===== config.mk =====
export PLATFORM = ihp-sg13g2
export DESIGN_NAME = pipe_stage_reg
export DESIGN_NICKNAME = d
export VERILOG_FILES = /design/src/rtl/diaosi_types_pkg.sv /design/src/rtl/pipe_sat_counter.sv /design/src/rtl/pipe_stage_reg.sv
export SDC_FILE = /design/constraint.sdc
export NUM_CORES = 1
export LEC_CHECK = 0
export CELL_PAD_IN_SITES_DETAIL_PLACEMENT = 1
export CELL_PAD_IN_SITES_GLOBAL_PLACEMENT = 2
export CORE_UTILIZATION = 44
export DETAILED_ROUTE_END_ITERATION = 8
export DONT_BUFFER_PORTS = 1
export MAX_ROUTING_LAYER = Metal4
export PLACE_DENSITY_LB_ADDON = 0.1
export SYNTH_ARGS = -nofsm -noshare
export SYNTH_HDL_FRONTEND = slang
export SYNTH_HIERARCHICAL = 1
export SYNTH_SLANG_ARGS = --single-unit

===== constraint.sdc =====
create_clock -name CLK -period 2 [get_ports CLK]
set_input_delay 0.1 -clock CLK [delete_from_list [all_inputs] [get_ports CLK]]
set_output_delay 0.1 -clock CLK [all_outputs]
set_load 0.01 [all_outputs]

===== src/rtl/diaosi_types_pkg.sv =====
// Shared pipeline types: the elastic stage state encoding and the
// performance counter width bound.
package diaosi_types_pkg;

  typedef enum logic [1:0] {
    PS_EMPTY = 2'd0,
    PS_HALF  = 2'd1,
    PS_FULL  = 2'd2
  } pstate_t;

  localparam int PS_CNT_MAX_W = 32;

endpackage


===== src/rtl/pipe_sat_counter.sv =====
// Saturating up-counter with synchronous clear; sticks at all-ones.
module pipe_sat_counter #(
  parameter int CNT_W = 16
) (
  input  logic             CLK,
  input  logic             clr,
  input  logic             inc,
  output logic [CNT_W-1:0] cnt
);

  logic [CNT_W-1:0] cnt_q;
  logic [CNT_W-1:0] cnt_d;

  always_comb begin
    cnt_d = cnt_q;
    if (inc && (cnt_q != {CNT_W{1'b1}})) begin
      cnt_d = cnt_q + CNT_W'(1);
    end
  end

  always_ff @(posedge CLK) begin
    if (clr) begin
      cnt_q <= '0;
    end else begin
      cnt_q <= cnt_d;
    end
  end

  assign cnt = cnt_q;

endmodule


===== src/rtl/pipe_stage_reg.sv =====
// Elastic pipeline register with 2-entry skid buffer, flush and hold.
// Optional stall/bubble counters are built when PIPE_STAGE_PERF_EN is defined.
module pipe_stage_reg
  import diaosi_types_pkg::*;
#(
  parameter int WIDTH          = 32,
  parameter int CLEAR_ON_FLUSH = 1,
  parameter int CNT_W          = 16
) (
  input  logic             CLK,
  input  logic             RST,
  input  logic             flush,
  input  logic             hold,
  input  logic             in_valid,
  output logic             in_ready,
  input  logic [WIDTH-1:0] in_data,
  output logic             out_valid,
  input  logic             out_ready,
  output logic [WIDTH-1:0] out_data,
`ifdef PIPE_STAGE_PERF_EN
  output logic [CNT_W-1:0] stall_cnt,
  output logic [CNT_W-1:0] bubble_cnt,
`endif
  output logic [1:0]       dbg_state
);

  if ((WIDTH < 1) || (WIDTH > 1024)) begin : g_bad_width
    $error("pipe_stage_reg: WIDTH out of range");
  end
  if ((CNT_W < 1) || (CNT_W > PS_CNT_MAX_W)) begin : g_bad_cnt_w
    $error("pipe_stage_reg: CNT_W out of range");
  end

  // Handshake: a beat moves on a side only in a cycle where valid and ready
  // are both high at the rising edge; ready never depends on same-side valid.
  pstate_t          state_q, state_d;
  logic [WIDTH-1:0] main_q, main_d;
  logic [WIDTH-1:0] skid_q, skid_d;
  logic             acc, deq;

  assign out_valid = (state_q != PS_EMPTY);
  assign out_data  = main_q;
  assign in_ready  = (state_q != PS_FULL) && !flush && !RST;
  assign acc       = in_valid && in_ready;
  assign deq       = out_valid && out_ready && !hold;
  assign dbg_state = state_q;

  always_comb begin
    state_d = state_q;
    main_d  = main_q;
    skid_d  = skid_q;
    if (flush) begin
      state_d = PS_EMPTY;
      if (CLEAR_ON_FLUSH != 0) begin
        main_d = '0;
        skid_d = '0;
      end
    end else begin
      case (state_q)
        PS_EMPTY: begin
          if (acc) begin
            main_d  = in_data;
            state_d = PS_HALF;
          end
        end
        PS_HALF: begin
          if (acc && deq) begin
            main_d = in_data;
          end else if (acc) begin
            skid_d  = in_data;
            state_d = PS_FULL;
          end else if (deq) begin
            state_d = PS_EMPTY;
          end
        end
        PS_FULL: begin
          if (deq) begin
            main_d  = skid_q;
            state_d = PS_HALF;
          end
        end
        default: state_d = PS_EMPTY;
      endcase
    end
  end

  always_ff @(posedge CLK) begin
    if (RST) begin
      state_q <= PS_EMPTY;
      main_q  <= '0;
      skid_q  <= '0;
    end else begin
      state_q <= state_d;
      main_q  <= main_d;
      skid_q  <= skid_d;
    end
  end

`ifdef PIPE_STAGE_PERF_EN
  pipe_sat_counter #(.CNT_W(CNT_W)) u_stall_cnt (
    .CLK (CLK),
    .clr (RST),
    .inc (out_valid && !(out_ready && !hold)),
    .cnt (stall_cnt)
  );

  pipe_sat_counter #(.CNT_W(CNT_W)) u_bubble_cnt (
    .CLK (CLK),
    .clr (RST),
    .inc (!out_valid),
    .cnt (bubble_cnt)
  );
`endif

endmodule


==> results of run 1 <==
cell usage after synthesis, drive strengths merged, types with 3 or more instances:
library cell / number
nand2: 65
buf: 36
dfrbpq: 66
nor2b: 3
a21oi: 35
a221oi: 32
nor2: 34
o21ai: 33
nand2b: 33
or2: 4
flip-flops by register name, summed over array words and instances (netlist names):
signal / cells
skid_q: 32
out_data: 32
dbg_state: 2
routing by layer:
layer   share of wire (%)  vias up  wire [um]  GRT usage (%)
Metal5                  0        -          0              -
Metal4               0.34        0         42              0
Metal3                 44       13       5330           11.5
Metal2                 56     1222       6820           19.1
Metal1                  -     1472          -              -
per-stage QoR:
| stage | instance area (um2) | hold WS, ns |
|---|---|---|
| finish | 7350 | 0.0155 |
| global route | 7350 | 0.00792 |
| CTS | 7350 | 0.00157 |
| detailed placement | 6330 | 0.214 |
| global placement | 6330 | 0.208 |
| floorplan | 6520 | 0.204 |
how the worst max path moves through the flow:
stage                     slack (ns)      endpoint         start
after floorplan                  1.0  out_data[10]  dbg_state[1]
after global placement          0.60  out_data[14]  dbg_state[1]
after detailed placement        0.55  out_data[11]  dbg_state[1]
after CTS                       0.53  out_data[11]  dbg_state[1]
after global routing            0.40  out_data[10]  dbg_state[1]
final                           0.55   out_data[9]  dbg_state[1]
worst max-delay path: cells and delay by family (launching register included):
family	cells	cell delay (ns)
compound gates	3	0.49
buf+inv	2	0.41
flops	1	0.25
simple gates	1	0.16
area by class of cell:
type                       instances  area (um2)  share of cell area, %
clock buffer                      17         392                   5.33
tie                               66         479                   6.52
sequential                        66        3230                   44.0
clock inverter                    14        76.2                   1.04
timing repair buffer              81         900                   12.2
multi-input combinational        247        2270                   30.9
cells by family after synthesis:
| kind of cell | after synthesis | share of synthesized area [%] |
|---|---|---|
| AOI/OAI and AO/OA | 102 | 18.3 |
| DFF | 66 | 53.5 |
| other | 1 | 0.120 |
| and+or+nand+nor | 145 | 19.3 |
| buffers and inverters | 36 | 8.83 |
report_power, final:
group          internal, W  total, W  switching, W
Clock             0.000623   0.00102      0.000397
Sequential         0.00181   0.00182     0.0000134
Combinational    0.0000673  0.000150     0.0000822
Total              0.00250   0.00299      0.000493
repair_timing:
item / 4_1_cts / 5_1_grt
endpoints found under the hold margin: 66 / 0
hold buffers: 34 / 0
setup buffers: 0 / 0
resized for setup: 0 / 0
==> out/metrics.csv, run 1 <==
stage,metric,value,unit
outcome,status,"complete, but fails checks",
outcome,violations,max-fanout violations,
setup_path,worstSetupPathType,reg2reg,
setup_path,cp_max_fo,8,
yosys,synthTopCellsByArea,"dfrbpq_1 (53%), nand2_1 (7.8%), a221oi_1 (7.7%)",
yosys,avgSynthCellArea,17.3,um2
floorplanning,nWellTaps,0,
sta,tns,0,ns
yosys,synth_top_area_share,53.5,%
cells_and_area,syn2layout_area_growth,21.6,%
sta,worst_slack,0.555,ns
setup_path,slowest_delay,0.26,ns
hold_path,hold_end,skid_q[24],
setup_path,cpMostUsedCell,buf_1,
floorplanning,die_area,23200,um2
floorplanning,io_pins,74,
detailed_routing,avgRoutedWirePerCell,24.8,um
power_and_ir_drop,power.density,407,nW/um2
detailed_routing,wirelength,12200,um
setup_path,rrSetupSlack,0.55,ns
hold_path,hold_path.class,in2reg,
power_and_ir_drop,ir_drop,5520,uV
setup_path,critPathLaunchType,flip-flop,
yosys,synth_cell_types,24,
job,maxCapViolCount,0,
sta,timing.final.hold_violations,0,
grt,grt-ovfl-total,0,
sta,period_minus_slack,1.45,ns
placement,dp_hpwl,9320,um
clock_network,cts_tree,built,
grt,grt_first_pass_wirelength,19600,um
hold_path,min_from,flush,
yosys,syn-instance-count,350,
power_and_ir_drop,total_power,0.00299,W
yosys,synthFlopType,dfrbpq_1,
clock_network,cts_made_buffers,17,
sta,finClkSkew,0.00383,ns
clock_network,clk_path_buf_depth,2,
cells_and_area,fillers,903,
placement,io_buffers,0,
clock_network,clk_latency,0.33,ns
hold_path,worstHoldPathCells,2,
sta,setup_viol,0,
grt,grt_max_degree,17,
floorplanning,dieWidth,152,um
cells_and_area,drive_gt1_share,4.68,%
sta,drv_fanout,1,
placement,dpl_worst_slack,0.547,ns
cells_and_area,final_util,55.6,%
cells_and_area,layout.cells.non_filler,491,
setup_path,slowest_stage,o21ai_1,
setup_path,arrival,1.64,ns
detailed_routing,route.detailed.drc,0,
yosys,synth_area,6040,um2
sta,drv_slew,0,
detailed_routing,dr.pass1.iters,4,
clock_network,htreeDepth,4,
cells_and_area,final_cell_mix,"dfrbpq_1 (66), tiehi (66), nand2_1 (65)",
sta,worstMarginPinSlew,0.295,ns
detailed_routing,vias_per_cell,5.51,
yosys,synth.largest_area_cell,dfrbpq_1,
power_and_ir_drop,p_leak,357,nW
setup_path,r2r-end,out_data[9],
placement,placed_cells,426,
floorplanning,die_y,152,um
clock_network,cts.sinks,66,
sta,max_freq,692,MHz
setup_path,cp-end-kind,flip-flop,
clock_network,clockRootBuffer,buf_4,
sta,grt_setup_unrepaired,no,
cells_and_area,nNetsFinal,517,
detailed_routing,drt_iter0_markers,122,
clock_network,clk_pin_slew_worst_paths,0.03,ns
setup_path,r2r_start,dbg_state[1],
yosys,yosys_register_bits,66,
grt,grtUsageTotal,10.3,%
floorplanning,rows,30,
setup_path,crit_required,2.19,ns
floorplanning,coreArea,13200,um2
yosys,seq_area_frac_synth,53.5,%
setup_path,reg2reg_depth,6,
setup_path,cp_cell_sequence,nor2b_2 -> a22oi_1 -> o21ai_1 -> buf_1 -> buf_1 -> a221oi_1,
grt,grt_pass1_vias,2939,
cells_and_area,diodes,0,
detailed_routing,postRouteAntennaNets,0,
detailed_routing,vias,2707,
placement,routabilityCongestion,0.614,
grt,antenna_found_initial,0,
sta,relSlewSlack,88.2,%
yosys,ys.warnings.count,3,
floorplanning,start_util,45.7,%
sta,finalCritPeriodShare,72.3,%
Note: power is estimated with default switching activity, not from simulation.
==> inputs of run 2 (changes only) <==
--- a/config.mk
+++ b/config.mk
@@ -5,9 +5,10 @@
 export SDC_FILE = /design/constraint.sdc
 export NUM_CORES = 1
 export LEC_CHECK = 0
+export ABC_AREA = 1
 export CELL_PAD_IN_SITES_DETAIL_PLACEMENT = 1
 export CELL_PAD_IN_SITES_GLOBAL_PLACEMENT = 2
-export CORE_UTILIZATION = 44
+export CORE_UTILIZATION = 35
 export DETAILED_ROUTE_END_ITERATION = 8
 export DONT_BUFFER_PORTS = 1
 export MAX_ROUTING_LAYER = Metal4
==> constraint.sdc (replaced) <==
create_clock -name CLK -period 1.25 [get_ports CLK]
set_input_delay 0.0625 -clock CLK [delete_from_list [all_inputs] [get_ports CLK]]
set_output_delay 0.0625 -clock CLK [all_outputs]
set_load 0.01 [all_outputs]
==> run 2 against run 1 <==
  * The run still ends with max-fanout violations unresolved
  * Non-clock buffer count up 3
  * Global-route usage down 1.3 points
  * Power up 61%
  * Setup slack worse by 0.44 ns
  * Sequential share of layout area down 2.0 points
  * Hold slack about the same
  * Clock power up 63%
  * Sequential cell count unchanged
  * Final area up 4.7%
  * Synthesized cell count up 15%
==> out/metrics.csv, run 2 <==
stage,metric,value,unit,change
outcome,status,"complete, but fails checks",,
outcome,violations,max-fanout violations,,
yosys,avgSynthCellArea,14.9,um2,-14%
yosys,synthTopCellsByArea,"dfrbpq_1 (54%), a21oi_1 (10%), nor2_1 (6.5%)",,
power_and_ir_drop,p_seq_share,60.2,%,-0.7 points
hold_path,min_from,in_valid,,
clock_network,clk_path_buf_depth,2,,unchanged
floorplanning,die_area,27500,um2,+19%
detailed_routing,metal2Wirelength,6970,um,+2.2%
sta,hold_ws,0.0154,ns,-0.0000748 ns
job,maxCapViolCount,0,,unchanged
detailed_routing,dr.pass1.iters,4,,unchanged
placement,dp_hpwl,9460,um,+1.5%
setup_path,critPathLaunch,dbg_state[0],,
clock_network,cts_made_buffers,17,,unchanged
power_and_ir_drop,p_leak,550,nW,+54%
yosys,synth_cell_types,18,,-25%
sta,drv_fanout,1,,unchanged
floorplanning,coreArea,16700,um2,+26%
clock_network,clk_pin_slew_worst_paths,0.03,ns,about the same
sta,setup_viol,0,,unchanged
cells_and_area,diodes,0,,unchanged
power_and_ir_drop,internal_power,0.00402,W,+61%
grt,grt_first_pass_wirelength,20000,um,+2.0%
grt,grtUsageTotal,9.01,%,-1.3 points
floorplanning,start_util,35.8,%,-9.9 points
cells_and_area,layout.cells.non_filler,554,,+13%
yosys,synth_most_common_cell,a21oi_1,,
setup_path,cp-end-kind,flip-flop,,
grt,grt_pass1_vias,3105,,+5.6%
setup_path,cpMostUsedCell,nand2_2,,
yosys,synth.largest_area_cell,dfrbpq_1,,
setup_path,r2r_start,dbg_state[0],,
setup_path,slowest_stage,dfrbpq_1,,
cells_and_area,drive_gt1_share,7.58,%,+2.9 points
setup_path,arrival,1.35,ns,-0.29 ns
placement,placed_cells,487,,+14%
sta,finClkSkew,0.00476,ns,+0.000933 ns
detailed_routing,metal4RoutedLength,14,um,-67%
detailed_routing,vias_per_cell,5.13,,-7.0%
detailed_routing,vias,2841,,+5.0%
placement,io_buffers,0,,unchanged
power_and_ir_drop,combPwrFrac,5.5,%,+0.5 points
setup_path,crit_required,1.46,ns,-0.73 ns
yosys,ys.warnings.count,3,,unchanged
yosys,synthFlopType,dfrbpq_1,,
power_and_ir_drop,p_sw_share,16.6,%,+0.19 points
power_and_ir_drop,ir_drop,5590,uV,+1.3%
clock_network,clockRootBuffer,buf_4,,
yosys,synth_area,5990,um2,-0.90%
yosys,seq_area_frac_synth,54.0,%,+0.49 points
sta,relSlewSlack,92.2,%,+3.9 points
yosys,syn-instance-count,402,,+15%
placement,routabilityCongestion,0.605,,-1.6%
cells_and_area,syn2layout_area_growth,28.4,%,
power_and_ir_drop,clockPowerShare,34.4,%,+0.3 points
setup_path,cp_max_fo,8,,unchanged
floorplanning,die_y,166,um,+8.9%
sta,period_minus_slack,1.14,ns,-0.309 ns
clock_network,clk_latency,0.34,ns,about the same
yosys,synth_common_cells,"a21oi_1 (67), dfrbpq_1 (66), nor2_1 (54)",,
yosys,synth_top_area_share,54.0,%,+0.49 points
detailed_routing,drt_iter0_markers,60,,-51%
hold_path,hold_path.class,in2reg,,
cells_and_area,fillers,1209,,+34%
sta,grt_setup_unrepaired,no,,
floorplanning,io_pins,74,,unchanged
clock_network,cts.sinks,66,,unchanged
yosys,yosys_register_bits,66,,unchanged
setup_path,cp_cell_sequence,inv_2 -> nand2_2 -> nand2_2 -> nor2b_2 -> nand3_1 -> buf_4 -> buf_2 -> o21ai_1 -> a21oi_1,,
cells_and_area,final_cell_mix,"a21oi_1 (67), dfrbpq_1 (66), tiehi (66)",,
sta,drv_slew,0,,unchanged
setup_path,critPathLaunchType,flip-flop,,
clock_network,htreeDepth,4,,unchanged
power_and_ir_drop,power.density,627,nW/um2,+54%
sta,finalCritPeriodShare,90.9,%,+19 points
detailed_routing,avgRoutedWirePerCell,22.3,um,-10%
detailed_routing,postRouteAntennaNets,0,,unchanged
detailed_routing,route.detailed.drc,0,,unchanged
setup_path,worstSetupPathType,reg2reg,,
floorplanning,nWellTaps,0,,unchanged
sta,worstMarginPinSlew,0.196,ns,-0.0990 ns
power_and_ir_drop,switchingPower,0.000803,W,+63%
clock_network,cts_tree,built,,
setup_path,slowest_delay,0.20,ns,-0.06 ns
detailed_routing,wirelength,12400,um,+1.5%
grt,grt_max_degree,17,,unchanged
grt,grt-ovfl-total,0,,unchanged
cells_and_area,nNetsFinal,580,,+12%
floorplanning,rows,34,,+13%
detailed_routing,wl_metal3,5390,um,+1.2%
sta,max_freq,880,MHz,+27%
grt,antenna_found_initial,0,,unchanged
sta,timing.final.hold_violations,0,,unchanged
floorplanning,dieWidth,166,um,+8.9%
cells_and_area,layout_commonest_cell,a21oi_1,,
## run 2: changes by cell type after synthesis, moves of 4 or more
| cell | delta |
|---|---|
| a21oi_1 | +32 |
| a221oi_1 | -32 |
| buf_1 | +4 |
| buf_2 | -4 |
| buf_8 | -8 |
| inv_1 | +37 |
| nand2_1 | -36 |
| nand2b_1 | -9 |
| nor2_1 | +21 |
| nor2b_1 | +37 |
| nor3_1 | +19 |
## run 2: layer usage
| metal | vias up | global-route usage [%] | share of wire [%] |
|---|---|---|---|
| Metal5 | - | - | 0 |
| Metal4 | 0 | 0 | 0.11 |
| Metal3 | 6 | 10.0 | 44 |
| Metal2 | 1264 | 16.7 | 56 |
| Metal1 | 1571 | - | - |
## run 2: cell type report
| type | instances | area (um2) | share of cell area, % |
|---|---|---|---|
| sequential | 66 | 3230 | 42.0 |
| timing repair buffer | 84 | 991 | 12.9 |
| tie | 66 | 479 | 6.23 |
| clock inverter | 14 | 76.2 | 0.991 |
| clock buffer | 17 | 392 | 5.09 |
| inverter | 38 | 209 | 2.71 |
| multi-input combinational | 269 | 2310 | 30.1 |
## run 2: kinds of logic after synthesis
group                  synth area share [%]
DFF                                    54.0
buffers and inverters                  7.57
AOI/OAI and AO/OA                      15.0
other                                 0.121
and+or+nand+nor                        23.3
## run 2: power groups by stage
stage               sequential (W)  clock, W  combinational, W
floorplan                  0.00293         0          0.000141
detailed placement         0.00293         0          0.000178
finish                     0.00290   0.00166          0.000263
global placement           0.00293         0          0.000175
global route               0.00290   0.00181          0.000295
CTS                        0.00290   0.00171          0.000259
## run 2: path summary, 6_finish.rpt
check / end / slack [ns] / depth (start not counted)
worst min register to register: skid_q[16] / 0.29 / 2
worst max-delay path: skid_q[9] / 0.11 / 9
worst min-delay path: dbg_state[0] / 0.02 / 4
worst max register to register: skid_q[9] / 0.11 / 9
## run 2: per-stage QoR
step                utilization [%]  setup WS, ns  TNS, ns  total power (W)  cell area (um2)
detailed placement             39.5       -0.0199  -0.0798          0.00311             6600
global placement               39.5        0.0127        0          0.00311             6600
global route                   46.0       0.00723        0          0.00501             7690
finish                         46.0         0.114        0          0.00482             7690
floorplan                         -         0.220        0          0.00307             6460
CTS                            45.8       0.00587        0          0.00487             7650
## run 2: what timing repair did
item / CTS / global route
pin swaps: 1 / 2
setup endpoints to repair: 12 / 43
hold buffers: 35 / 0
gates resized for setup: 1 / 15
endpoints found under the hold margin: 66 / 0
setup buffers: 1 / 0
## run 2: worst max-delay path, delay by kind of cell, from the launching register on
kind / cells / cell delay, ns
AO/OA/AOI/OAI: 2 / 0.20
buffers and inverters: 3 / 0.30
flip-flops: 1 / 0.20
AND/OR/NAND/NOR: 4 / 0.31
==> inputs of run 3 (changes only) <==
--- a/config.mk
+++ b/config.mk
@@ -13,6 +13,7 @@
 export DONT_BUFFER_PORTS = 1
 export MAX_ROUTING_LAYER = Metal4
 export PLACE_DENSITY_LB_ADDON = 0.1
+export SKIP_LAST_GASP = 1
 export SYNTH_ARGS = -nofsm -noshare
 export SYNTH_HDL_FRONTEND = slang
 export SYNTH_HIERARCHICAL = 1
==> constraint.sdc (replaced) <==
create_clock -name CLK -period 1.25 [get_ports CLK]
set_input_delay 0.125 -clock CLK [delete_from_list [all_inputs] [get_ports CLK]]
set_output_delay 0.125 -clock CLK [all_outputs]
set_load 0.01 [all_outputs]
==> run 3 against run 2 <==
  * The run still ends with max-fanout violations unresolved
  * Global-route usage up 0.21 points
  * Largest power group unchanged
  * Non-clock buffer count up 5
  * Via count up 0.99%
  * Count of clock-buffer cells in the layout unchanged
  * Sequential share of layout area down 0.35 points
  * Sequential power about the same
  * Sequential cell count unchanged
  * Critical endpoint is now out_data[19]
  * Highest routed layer unchanged
  * Routed wire length up 3.0%
  * Final area up 0.85%
==> out/metrics.csv, run 3 (synthesis gave the netlist of run 2 again) <==
stage,metric,value,unit,change
setup_path,worstSetupPathType,reg2reg,,
clock_network,cts_made_buffers,17,,unchanged
setup_path,r2r-end,out_data[19],,
setup_path,cp_max_fo,8,,unchanged
floorplanning,coreArea,16700,um2,unchanged
cells_and_area,drive_gt1_share,8.59,%,+1.0 points
detailed_routing,metal4RoutedLength,89,um,+540%
job,maxCapViolCount,0,,unchanged
sta,max_freq,884,MHz,+0.35%
clock_network,cts_tree,built,,
sta,drv_slew,0,,unchanged
placement,io_buffers,0,,unchanged
hold_path,hold_path.class,in2reg,,
power_and_ir_drop,ir_drop,4070,uV,-27%
floorplanning,nWellTaps,0,,unchanged
outcome,status,"complete, but fails checks",,
power_and_ir_drop,internal_power,0.00402,W,about the same
hold_path,worstHoldPathCells,3,,-1
cells_and_area,final_cell_mix,"a21oi_1 (67), dfrbpq_1 (66), tiehi (66)",,
sta,timing.final.hold_violations,0,,unchanged
sta,grt_setup_unrepaired,no,,
floorplanning,start_util,35.8,%,unchanged
detailed_routing,avgRoutedWirePerCell,22.8,um,+2.1%
setup_path,r2r_start,dbg_state[1],,
clock_network,htreeDepth,4,,unchanged
floorplanning,die_y,166,um,unchanged
cells_and_area,layout_commonest_cell,a21oi_1,,
grt,grt-ovfl-total,0,,unchanged
setup_path,rrSetupSlack,0.12,ns,about the same
detailed_routing,routed.top_layer,Metal4,,
sta,relSlewSlack,91.4,%,-0.76 points
setup_path,arrival,1.34,ns,about the same
power_and_ir_drop,combPwrFrac,5.4,%,about the same
sta,worst_slack,0.118,ns,+0.00397 ns
sta,drv_fanout,1,,unchanged
grt,grt_max_degree,17,,unchanged
cells_and_area,nNetsFinal,585,,+0.86%
placement,dpl_worst_slack,0.0165,ns,+0.0365 ns
sta,tns,0,ns,unchanged
power_and_ir_drop,total_power,0.00481,W,-0.21%
setup_path,crit_required,1.46,ns,about the same
power_and_ir_drop,power.density,621,nW/um2,-1.0%
cells_and_area,fillers,1193,,-1.3%
power_and_ir_drop,switchingPower,0.000791,W,-1.5%
grt,grt_pass1_vias,3142,,+1.2%
detailed_routing,vias_per_cell,5.13,,about the same
detailed_routing,route.detailed.drc,0,,unchanged
clock_network,clk_pin_slew_worst_paths,0.03,ns,about the same
detailed_routing,drt_iter0_markers,67,,+12%
clock_network,clockRootBuffer,buf_4,,
clock_network,clk_latency,0.33,ns,about the same
floorplanning,rows,34,,unchanged
detailed_routing,metal2Wirelength,6990,um,+0.22%
floorplanning,io_pins,74,,unchanged
sta,setup_viol,0,,unchanged
detailed_routing,wirelength,12800,um,+3.0%
detailed_routing,dr.pass1.iters,4,,unchanged
floorplanning,die_area,27500,um2,unchanged
power_and_ir_drop,clockPowerShare,34.3,%,about the same
placement,placed_cells,492,,+1.0%
detailed_routing,vias,2869,,+0.99%
power_and_ir_drop,p_sw_share,16.4,%,-0.21 points
cells_and_area,layout.cells.non_filler,559,,+0.90%
outcome,violations,max-fanout violations,,
power_and_ir_drop,p_seq_share,60.3,%,about the same
placement,dp_hpwl,9600,um,+1.4%
floorplanning,dieWidth,166,um,unchanged
setup_path,reg2reg_depth,10,,+1
grt,grtUsageTotal,9.22,%,+0.21 points
clock_network,clk_path_buf_depth,2,,unchanged
sta,finClkSkew,0.00377,ns,-0.000988 ns
placement,routabilityCongestion,0.594,,-1.8%
sta,finalCritPeriodShare,90.5,%,-0.32 points
detailed_routing,postRouteAntennaNets,0,,unchanged
sta,worstMarginPinSlew,0.215,ns,+0.0191 ns
clock_network,cts.sinks,66,,unchanged
setup_path,critPathLaunch,dbg_state[1],,
hold_path,min_from,in_data[16],,
grt,grt_first_pass_wirelength,20600,um,+3.2%
grt,antenna_found_initial,0,,unchanged
cells_and_area,diodes,0,,unchanged
setup_path,critPathLaunchType,flip-flop,,
cells_and_area,syn2layout_area_growth,29.5,%,
detailed_routing,wl_metal3,5680,um,+5.2%
setup_path,crit_end,out_data[19],,
sta,period_minus_slack,1.13,ns,-0.00397 ns
setup_path,cp-end-kind,flip-flop,,
power_and_ir_drop,p_leak,547,nW,-0.41%
==> run 3: cell types whose count changed in the layout (fill, tap and decap cells not counted), sizes merged <==
cell and delta:
buf +6, dlygate4sd3 -1
==> run 3: through the flow <==
step                util [%]  area (um2)  hold WS [ns]
floorplan                  -        6460         0.224
global placement        39.9        6680         0.231
detailed placement      39.9        6680         0.238
CTS                     46.0        7690       0.00200
global route            46.4        7760     0.0000499
finish                  46.4        7760        0.0144
==> run 3: power groups by stage <==
stage          logic [W]  clock network [W]  registers, W
2_1_floorplan   0.000141                  0       0.00293
3_3_place_gp    0.000182                  0       0.00293
3_5_place_dp    0.000184                  0       0.00294
4_1_cts         0.000257            0.00170       0.00290
5_1_grt         0.000295            0.00180       0.00290
6_report        0.000261            0.00165       0.00290
==> run 3: final cells by class <==
type	instances	area, um2	area share (%)
sequential	66	3230	41.7
multi-input combinational	269	2320	29.9
timing repair buffer	89	1050	13.5
tie	66	479	6.17
clock buffer	17	392	5.05
inverter	38	210	2.71
clock inverter	14	76.2	0.982
==> run 3: what timing repair did <==
action | 4_1_cts | 5_1_grt
gates resized for setup | 1 | 16
setup endpoints to repair | 15 | 54
pin swaps | 0 | 2
endpoints found under the hold margin | 42 | 1
setup buffers | 0 | 2
hold buffers | 33 | 1
==> run 3: worst max-delay path, stage by stage (launching register included) <==
cell and delay, ns:
dfrbpq_1 0.22, inv_2 0.06, nand4_1 0.16, nor2_2 0.11, nor2_2 0.05, buf_8 0.09, buf_8 0.08, buf_2 0.10
nand2b_1 0.05, nand2_1 0.05, nor2_1 0.06
==> run 3: worst min-delay path by stage <==
stage | end | slack (ns)
2_1_floorplan | skid_q[31] | 0.22
3_3_place_gp | skid_q[27] | 0.23
3_5_place_dp | skid_q[27] | 0.24
4_1_cts | out_data[7] | 0.002
5_1_grt | out_data[27] | 0.00005
6_report | out_data[16] | 0.01
==> run 3: routing by layer <==
layer	GRT usage (%)	vias up
Metal1	-	1581
Metal3	10.3	18
Metal4	0	0
Metal5	-	-
Metal2	17.0	1270
